`config.mk`:
```
export PLATFORM = asap7
export DESIGN_NAME = uart_pg_loader
export DESIGN_NICKNAME = d
export VERILOG_FILES = /design/src/rtl/uart_pg_loader.sv
export SDC_FILE = /design/constraint.sdc
export NUM_CORES = 1
export LEC_CHECK = 0
export BUFFER_PORTS_ARGS = -buffer_cell BUFx3_ASAP7_75t_R
export CORE_MARGIN = 2
export CORE_UTILIZATION = 35
export CORNER = BC
export CTS_CLUSTER_DIAMETER = 50
export CTS_CLUSTER_SIZE = 30
export DETAILED_ROUTE_END_ITERATION = 10
export PLACE_DENSITY = 0.63
export SLEW_MARGIN = 15
export SYNTH_ARGS = -nofsm -noshare
export SYNTH_HDL_FRONTEND = slang
export SYNTH_SLANG_ARGS = --single-unit
```
`constraint.sdc`:
```
# times in ps, capacitances in fF
create_clock -name pg_clk_i -period 255 [get_ports pg_clk_i]
set_input_delay 51 -clock pg_clk_i [delete_from_list [all_inputs] [get_ports pg_clk_i]]
set_output_delay 51 -clock pg_clk_i [all_outputs]
set_load 0.5 [all_outputs]
```
`src/rtl/uart_pg_loader.sv`:
```
// UART program loader: receives an 8N1 byte stream, parses A5/LEN/data/CSUM frames
// and emits one-cycle word writes into the program RAM downloader port.
module uart_pg_loader #(
  parameter int CLK_FREQ    = 10_000_000,
  parameter int BAUD        = 115200,
  parameter int TIMEOUT_CYC = 1_000_000
) (
  input  logic        pg_clk_i,
  input  logic        pg_rst_i,
  input  logic        uart_rx,
  output logic        pg_wen,
  output logic [15:0] pg_din,
  output logic [15:0] pg_adr,
  output logic        pg_done,
  output logic        pg_err,
  output logic        pg_busy
);

  localparam int DIV  = CLK_FREQ / BAUD;
  localparam int HALF = DIV / 2;
  localparam int DW   = $clog2(DIV + 1);
  localparam int TW   = $clog2(TIMEOUT_CYC + 1);

  localparam logic [DW-1:0] DIV_C    = DW'(DIV);
  localparam logic [DW-1:0] HALF_C   = DW'(HALF);
  localparam logic [DW-1:0] CNT_ONE  = DW'(1);
  localparam logic [TW-1:0] TMO_LAST = TW'(TIMEOUT_CYC - 1);
  localparam logic [TW-1:0] TMO_ONE  = TW'(1);

  localparam logic [1:0] RX_IDLE  = 2'd0;
  localparam logic [1:0] RX_START = 2'd1;
  localparam logic [1:0] RX_DATA  = 2'd2;
  localparam logic [1:0] RX_STOP  = 2'd3;

  localparam logic [2:0] ST_HUNT   = 3'd0;
  localparam logic [2:0] ST_LEN_H  = 3'd1;
  localparam logic [2:0] ST_LEN_L  = 3'd2;
  localparam logic [2:0] ST_DATA_L = 3'd3;
  localparam logic [2:0] ST_DATA_H = 3'd4;
  localparam logic [2:0] ST_CSUM   = 3'd5;

  logic          rx_meta;
  logic          rx_sync;
  logic          rx_prev;
  logic [1:0]    rx_state;
  logic [DW-1:0] rx_cnt;
  logic [2:0]    rx_bit;
  logic [7:0]    rx_shift;
  logic          byte_valid;
  logic          frame_err;

  logic [2:0]    state;
  logic [15:0]   len;
  logic [15:0]   word_cnt;
  logic [7:0]    lo_byte;
  logic [7:0]    csum;
  logic [TW-1:0] tmo_cnt;

  // Synchronizer history resets low so a line that is low when reset releases
  // cannot look like a start edge; it must go high and fall again first.
  always_ff @(posedge pg_clk_i) begin
    if (pg_rst_i) begin
      rx_meta    <= 1'b0;
      rx_sync    <= 1'b0;
      rx_prev    <= 1'b0;
      rx_state   <= RX_IDLE;
      rx_cnt     <= '0;
      rx_bit     <= '0;
      rx_shift   <= '0;
      byte_valid <= 1'b0;
      frame_err  <= 1'b0;
    end else begin
      rx_meta    <= uart_rx;
      rx_sync    <= rx_meta;
      rx_prev    <= rx_sync;
      byte_valid <= 1'b0;
      frame_err  <= 1'b0;
      case (rx_state)
        RX_IDLE: begin
          if (rx_prev && !rx_sync) begin
            rx_state <= RX_START;
            rx_cnt   <= CNT_ONE;
          end
        end
        RX_START: begin
          if (rx_cnt == HALF_C) begin
            if (rx_sync) begin
              rx_state <= RX_IDLE;
            end else begin
              rx_state <= RX_DATA;
              rx_cnt   <= CNT_ONE;
              rx_bit   <= '0;
            end
          end else begin
            rx_cnt <= rx_cnt + CNT_ONE;
          end
        end
        RX_DATA: begin
          if (rx_cnt == DIV_C) begin
            rx_shift <= {rx_sync, rx_shift[7:1]};
            rx_cnt   <= CNT_ONE;
            if (rx_bit == 3'd7) rx_state <= RX_STOP;
            else                rx_bit   <= rx_bit + 3'd1;
          end else begin
            rx_cnt <= rx_cnt + CNT_ONE;
          end
        end
        RX_STOP: begin
          if (rx_cnt == DIV_C) begin
            if (rx_sync) byte_valid <= 1'b1;
            else         frame_err  <= 1'b1;
            rx_state <= RX_IDLE;
          end else begin
            rx_cnt <= rx_cnt + CNT_ONE;
          end
        end
        default: rx_state <= RX_IDLE;
      endcase
    end
  end

  // A byte arriving in the same cycle the timeout would expire takes priority.
  always_ff @(posedge pg_clk_i) begin
    if (pg_rst_i) begin
      state    <= ST_HUNT;
      len      <= '0;
      word_cnt <= '0;
      lo_byte  <= '0;
      csum     <= '0;
      tmo_cnt  <= '0;
      pg_wen   <= 1'b0;
      pg_din   <= '0;
      pg_adr   <= '0;
      pg_done  <= 1'b0;
      pg_err   <= 1'b0;
    end else begin
      pg_wen <= 1'b0;
      if (pg_wen) pg_adr <= pg_adr + 16'd1;
      if (frame_err) begin
        pg_err  <= 1'b1;
        state   <= ST_HUNT;
        tmo_cnt <= '0;
      end else if (byte_valid) begin
        tmo_cnt <= '0;
        case (state)
          ST_HUNT: begin
            if (rx_shift == 8'hA5) begin
              state    <= ST_LEN_H;
              pg_done  <= 1'b0;
              pg_err   <= 1'b0;
              csum     <= '0;
              pg_adr   <= '0;
              word_cnt <= '0;
            end
          end
          ST_LEN_H: begin
            len[15:8] <= rx_shift;
            state     <= ST_LEN_L;
          end
          ST_LEN_L: begin
            len[7:0] <= rx_shift;
            state    <= ({len[15:8], rx_shift} == 16'd0) ? ST_CSUM : ST_DATA_L;
          end
          ST_DATA_L: begin
            lo_byte <= rx_shift;
            csum    <= csum ^ rx_shift;
            state   <= ST_DATA_H;
          end
          ST_DATA_H: begin
            pg_wen   <= 1'b1;
            pg_din   <= {rx_shift, lo_byte};
            csum     <= csum ^ rx_shift;
            word_cnt <= word_cnt + 16'd1;
            state    <= (word_cnt + 16'd1 == len) ? ST_CSUM : ST_DATA_L;
          end
          ST_CSUM: begin
            if (rx_shift == csum) pg_done <= 1'b1;
            else                  pg_err  <= 1'b1;
            state <= ST_HUNT;
          end
          default: state <= ST_HUNT;
        endcase
      end else if (state != ST_HUNT) begin
        if (tmo_cnt == TMO_LAST) begin
          pg_err  <= 1'b1;
          state   <= ST_HUNT;
          tmo_cnt <= '0;
        end else begin
          tmo_cnt <= tmo_cnt + TMO_ONE;
        end
      end else begin
        tmo_cnt <= '0;
      end
    end
  end

  assign pg_busy = (state != ST_HUNT);

endmodule

```
==> results of run 1 <==
-- cell type report --
class                   count  area [um^2]
well taps                 120         3.50
inverters                  94         4.11
multi-input cells         475         49.8
fillers                  1262          156
clock buffers              25         5.00
repair buffers             99         8.70
clock inverters             7        0.685
flip-flops and latches    131         38.2
-- flip-flops by register name (all words and copies together), names as in the netlist, 2 cells and up --
signal,cells
csum,8
len,16
lo_byte,8
pg_adr,16
pg_din,16
rx_bit,3
rx_cnt,7
rx_shift,8
rx_state,2
state,3
tmo_cnt,20
word_cnt,16
-- worst paths after layout --
check	from	end	slack [ps]	depth (start not counted)
setup / recovery	word_cnt[4]	state[2]	8	7
setup reg to reg	word_cnt[4]	state[2]	8	7
hold reg to reg	rx_meta	rx_sync	34	1
hold / removal	uart_rx	rx_meta	11	3
-- through the flow --
step                util, %  instances
detailed placement     39.2        918
global placement       39.2        918
CTS                    41.3        951
global route           41.3        951
finish                 41.3        951
floorplan                 -        745
-- metal layers --
| metal | up-vias | GRT usage, % | routed length (um) |
|---|---|---|---|
| M7 | - | 0 | 0 |
| M6 | 0 | 0 | 0 |
| M3 | 222 | 9.22 | 789 |
| M2 | 3470 | 12.3 | 783 |
| M1 | 2676 | - | - |
| M4 | 38 | 2.00 | 120 |
| M5 | 0 | 1.06 | 24 |
-- timing repair --
item,in CTS,in global routing
setup buffers,0,0
resized for setup,0,1
hold buffers,1,0
hold endpoints to repair,1,0
setup endpoints to repair,0,1
-- worst max-delay path, stage by stage, from the launching register on --
cell,delay (ps)
DFFHQNx1,38
OR5x2,49
OR3x1,33
OR2x2,25
XNOR2x2,20
OR5x1,30
OR4x1,29
AOI221x1,11
-- cells by family (layout without fill, tap and decap cells) --
group | count (synthesis) | count (layout) | synth area share, %
flops | 131 | 131 | 40.0
compound gates | 154 | 154 | 18.5
buf+inv | 139 | 225 | 7.80
simple gates | 287 | 287 | 27.9
xor+xnor | 34 | 34 | 5.73
-- power by group --
part / leakage (uW) / internal, uW / switching (uW)
logic: 0.0526 / 37.9 / 39.8
registers: 0.0216 / 786 / 6.80
clock network: 0.00529 / 566 / 344
total: 0.0795 / 1390 / 390
-- placed cells by master, fill, tap and decap left out, types with 4 or more instances in the layout --
master,Yosys,final
XNOR2x2,23,23
OR2x2,14,14
BUFx10,0,16
OR4x1,8,8
OA21x2,17,17
OA22x2,7,7
OR2x4,4,4
OR3x1,39,39
AOI21x1,18,18
AOI211x1,4,4
INVx1,94,94
BUFx12,0,4
BUFx3,3,97
AND5x1,4,4
OR5x1,10,9
XOR2x2,10,10
OA211x2,54,54
AND3x1,41,41
DFFHQNx1,131,131
NAND2x1,97,97
OAI21x1,19,19
AND4x1,21,21
NOR2x1,22,22
AO21x1,27,27
AND2x2,17,17
==> impl_metrics.yaml, run 1 <==
yosys:
  synth_common_cells: "131 x DFFHQNx1, 97 x NAND2x1, 94 x INVx1"
  synth_top_cell_area_share_pct: 40.0
  synthesis.area_um2: 95.4
  ys_ff_latch: 131
  avgSynthCellArea_um2: 0.128
  ys_types: 38
  synthTopCellsByArea: "DFFHQNx1 40%, NAND2x1 8.9%, OA211x2 6.6%, INVx1 4.3%, XNOR2x2 3.9%"
  syn-instance-count: 745
  synth_flop_cell: "DFFHQNx1"
  yosys_warnings: 1
  async_flop_share_pct: 0
  yosysMostFrequentCell: "DFFHQNx1"
  synth_nets: 748
  synth_largest_area_cell: "DFFHQNx1"
  synth.yosys.seq_area_share_pct: 40.0
global_route:
  grt_max_degree: 54
  grt_pass1_vias: 5691
  grt-ovfl-total: 0
  grt_pass1_wl_um: 2750
  grt_usage_pct: 5.03
timing:
  setup_viol: 0
  fin_crit_ps: 247
  slew_viol_final: 0
  timing.final.crit_share_pct: 96.8
  grt_setup_unrepaired: "false"
  setup_ws_ps: 8.20
  hold_viol: 0
  tns_ps: 0
  fin_skew_ps: 4.19
  clock.fmax_ghz: 4.05
  slew_headroom_pct: 69.9
  tightestPinTransition_ps: 96.3
  hold_slack_ps: 10.6
pwr:
  report.power.total_uw: 1780
  ir_drop_mv: 7.88
  p_per_area_nw_per_um2: 16200
  p_leak_uw: 0.0795
detailed_routing:
  vias_per_cell: 6.74
  ant_nets: 0
  route.vias.total: 6406
  first_iter_violations: 190
  drt_pass1_iterations: 4
  routed_wl_um: 1720
  wl_per_cell_um: 1.81
  drc_errors: 0
floorplanning:
  ios: 39
  rows: 60
  core-area_um2: 266
  die-area_um2: 421
  start_util_pct: 35.9
  fp.dieW_um: 20.5
  die_y_um: 20.5
clock_network:
  tritoncts: "done"
  cts_sinks: 131
  clockRootBuffer: "BUFx4"
  clk_pin_slew_worst_paths_ps: 12
  numCtsBuffers: 17
  cts_buffer_depth: 2
  clock_latency_ps: 63
  htreeDepth: 4
cells_and_area:
  design_area_um2: 110
  final_nets: 821
  antenna_cells: 0
  drive_above_1_share_pct: 34.5
  area_growth_pct: 15.3
placement:
  preCtsSetupSlack_ps: 8.54
  place_area_um2: 104
  numPortBuffers: 38
  dp_hpwl_um: 1240
  gp_congestion: 0.529
setup_path:
  arrival_ps: 298
  cp_max_fo: 7
  end_kind: "flip-flop"
  required_ps: 306
  timing_worst_setup_path_type: "reg -> reg"
  cp-start-kind: "flip-flop"
status:
  outcome: "complete, no violations"
hold_path:
  hold_path.class: "in -> reg"
job:
  cap_violations: 0
Note: power is estimated with default switching activity, not from simulation.
==> run 2, diff against run 1 <==
PLACE_DENSITY = 0.61   (was 0.63)
clock period = 231 ps   (was 255 ps; I/O delays follow)
==> run 2 against run 1 <==
Compared with the run above:
- the flow now finishes with violations (setup timing)
- sequential cell count unchanged
- via count increased by 0.95%
- largest power group unchanged
- design area is 2.7% higher
- fmax is 1.4% higher
==> impl_metrics.yaml, run 2 (synthesized netlist as in run 1, its figures left out) <==
status:
  outcome: "finished, violations left"
  violations: "setup timing"
pwr:
  clockPowerShare_pct: 50.4
  p_sw_uw: 432
  report.power.total_uw: 1950
  cellInternalPower_uw: 1510
  p_per_area_nw_per_um2: 17200
  pwr-share-seq_pct: 44.8
  ir_drop_mv: 16.9
  combPwrFrac_pct: 4.8
  p_leak_uw: 0.0845
  switching_share_pct: 22.2
hold_path:
  hold-path-cell-count: 3
  hold_path.class: "in -> reg"
detailed_routing:
  route.vias.total: 6467
  ant_nets: 0
  wl_m4_um: 100
  wl_m2_um: 823
  routed_wl_um: 1750
  first_iter_violations: 201
  vias_per_cell: 6.59
  drc_errors: 0
  wl_per_cell_um: 1.79
  m3WireLength_um: 810
  drt_pass1_iterations: 4
setup_path:
  timing_worst_setup_path_type: "reg -> reg"
  cpMaxStageDelayCell: "OR5x1"
  arrival_ps: 296
  required_ps: 283
  path_cells: "OR5x1 > OR5x1 > AND2x2 > AO21x1 > OR4x1 > OR4x1 > AOI221x1"
  worst_r2r_path_depth: 7
  critPathMaxStageDelay_ps: 47
  cp-start-kind: "flip-flop"
  cp_max_fo: 5
  end_kind: "flip-flop"
global_route:
  grt_usage_pct: 5.19
  grt_max_degree: 58
  grt_pass1_vias: 5916
  grt_pass1_wl_um: 2870
  grt-ovfl-total: 0
cells_and_area:
  final_cell_mix: "131 x DFFHQNx1, 127 x BUFx3, 96 x NAND2x1, 93 x INVx1, 54 x OA211x2"
  largest_reg_flops: 20
  fillCellCount: 1275
  final_nets: 852
  area_growth_pct: 18.5
  fin_cells: 982
  drive_above_1_share_pct: 37.5
  utilization_pct: 42.5
  final_common_cell: "DFFHQNx1"
  antenna_cells: 0
  largest-register: "tmo_cnt"
job:
  cap_violations: 0
timing:
  fin_crit_ps: 243
  clock.fmax_ghz: 4.11
  tightestPinTransition_ps: 102
  grt_setup_unrepaired: "true"
  slew_viol_final: 0
  slew_headroom_pct: 68.0
  hold_viol: 0
  timing.final.crit_share_pct: 105
  setup_viol: 3
  fin_skew_ps: 6.69
  setup_ws_ps: -12.4
floorplanning:
  start_util_pct: 35.9
  ios: 39
  core-area_um2: 266
  rows: 60
  die-area_um2: 421
  fp.dieW_um: 20.5
  die_y_um: 20.5
placement:
  post-place-cells: 940
  numPortBuffers: 38
  gp_congestion: 0.543
  dp_hpwl_um: 1280
clock_network:
  tritoncts: "done"
  numCtsBuffers: 17
  clock_latency_ps: 64
  cts_buffer_depth: 2
  clockRootBuffer: "BUFx4"
  cts_sinks: 131
  clk_pin_slew_worst_paths_ps: 12
  htreeDepth: 4
## run 2: changes by cell type in the layout (fill, tap and decap cells not counted), moves of 2 or more
cell    previous run  this run
BUFx12             4         1
INVx3              2         6
NOR2x2             0         2
BUFx3             97       127
NOR2x1            22        20
## run 2: per-stage QoR
stage          setup TNS (ps)  area, um^2  worst slack (ps)  hold slack (ps)
2_1_floorplan            -201        95.8             -48.5             32.8
3_3_place_gp            -31.5         106             -12.1             33.5
3_5_place_dp            -40.9         106             -14.3             33.9
4_1_cts                 -29.3         112             -12.9             5.72
5_1_grt                 -41.3         113             -19.3             5.25
6_report                -22.7         113             -12.4             8.05
## run 2: layer usage
layer	vias to the layer above	share of wire [%]	global-route usage (%)
M1	2738	-	-
M2	3491	47	13.2
M3	208	46	9.53
M4	30	5.7	1.55
M5	0	1.1	1.09
M6	0	0	0
M7	-	0	0
## run 2: layout make-up
cell class	instances	area, um^2	area share, %
well taps	120	3.50	3.10
multi-input cells	475	50.1	44.4
repair buffers	130	11.5	10.2
clock inverters	9	0.758	0.671
clock buffers	23	4.78	4.23
inverters	94	4.13	3.65
flip-flops and latches	131	38.2	33.8
## run 2: timing repair
item | 4_1_cts | 5_1_grt
endpoints found under the hold margin | 1 | 0
hold buffers | 1 | 0
setup buffers | 3 | 6
resized for setup | 3 | 2
endpoints found under the setup margin | 5 | 21
pin swaps | 9 | 5
## run 2: worst max-delay path: cells and delay by family (launching register included)
kind	cells	cell delay, ps
simple gates	5	167
flops	1	38
compound gates	2	25
## run 2: power groups by stage
| stage | Clock, uW | Sequential (uW) | Combinational, uW |
|---|---|---|---|
| CTS | 993 | 873 | 92.8 |
| floorplan | 0 | 901 | 74.8 |
| global placement | 0 | 899 | 92.2 |
| detailed placement | 0 | 899 | 92.2 |
| finish | 982 | 873 | 92.5 |
| global route | 1020 | 872 | 96.9 |
## run 2: worst paths after layout
path          startpoint       end  slack (ps)
max reg2reg  word_cnt[4]  state[2]         -12
min reg2reg      rx_meta   rx_sync          34
max          word_cnt[4]  state[2]         -12
min              uart_rx   rx_meta           8
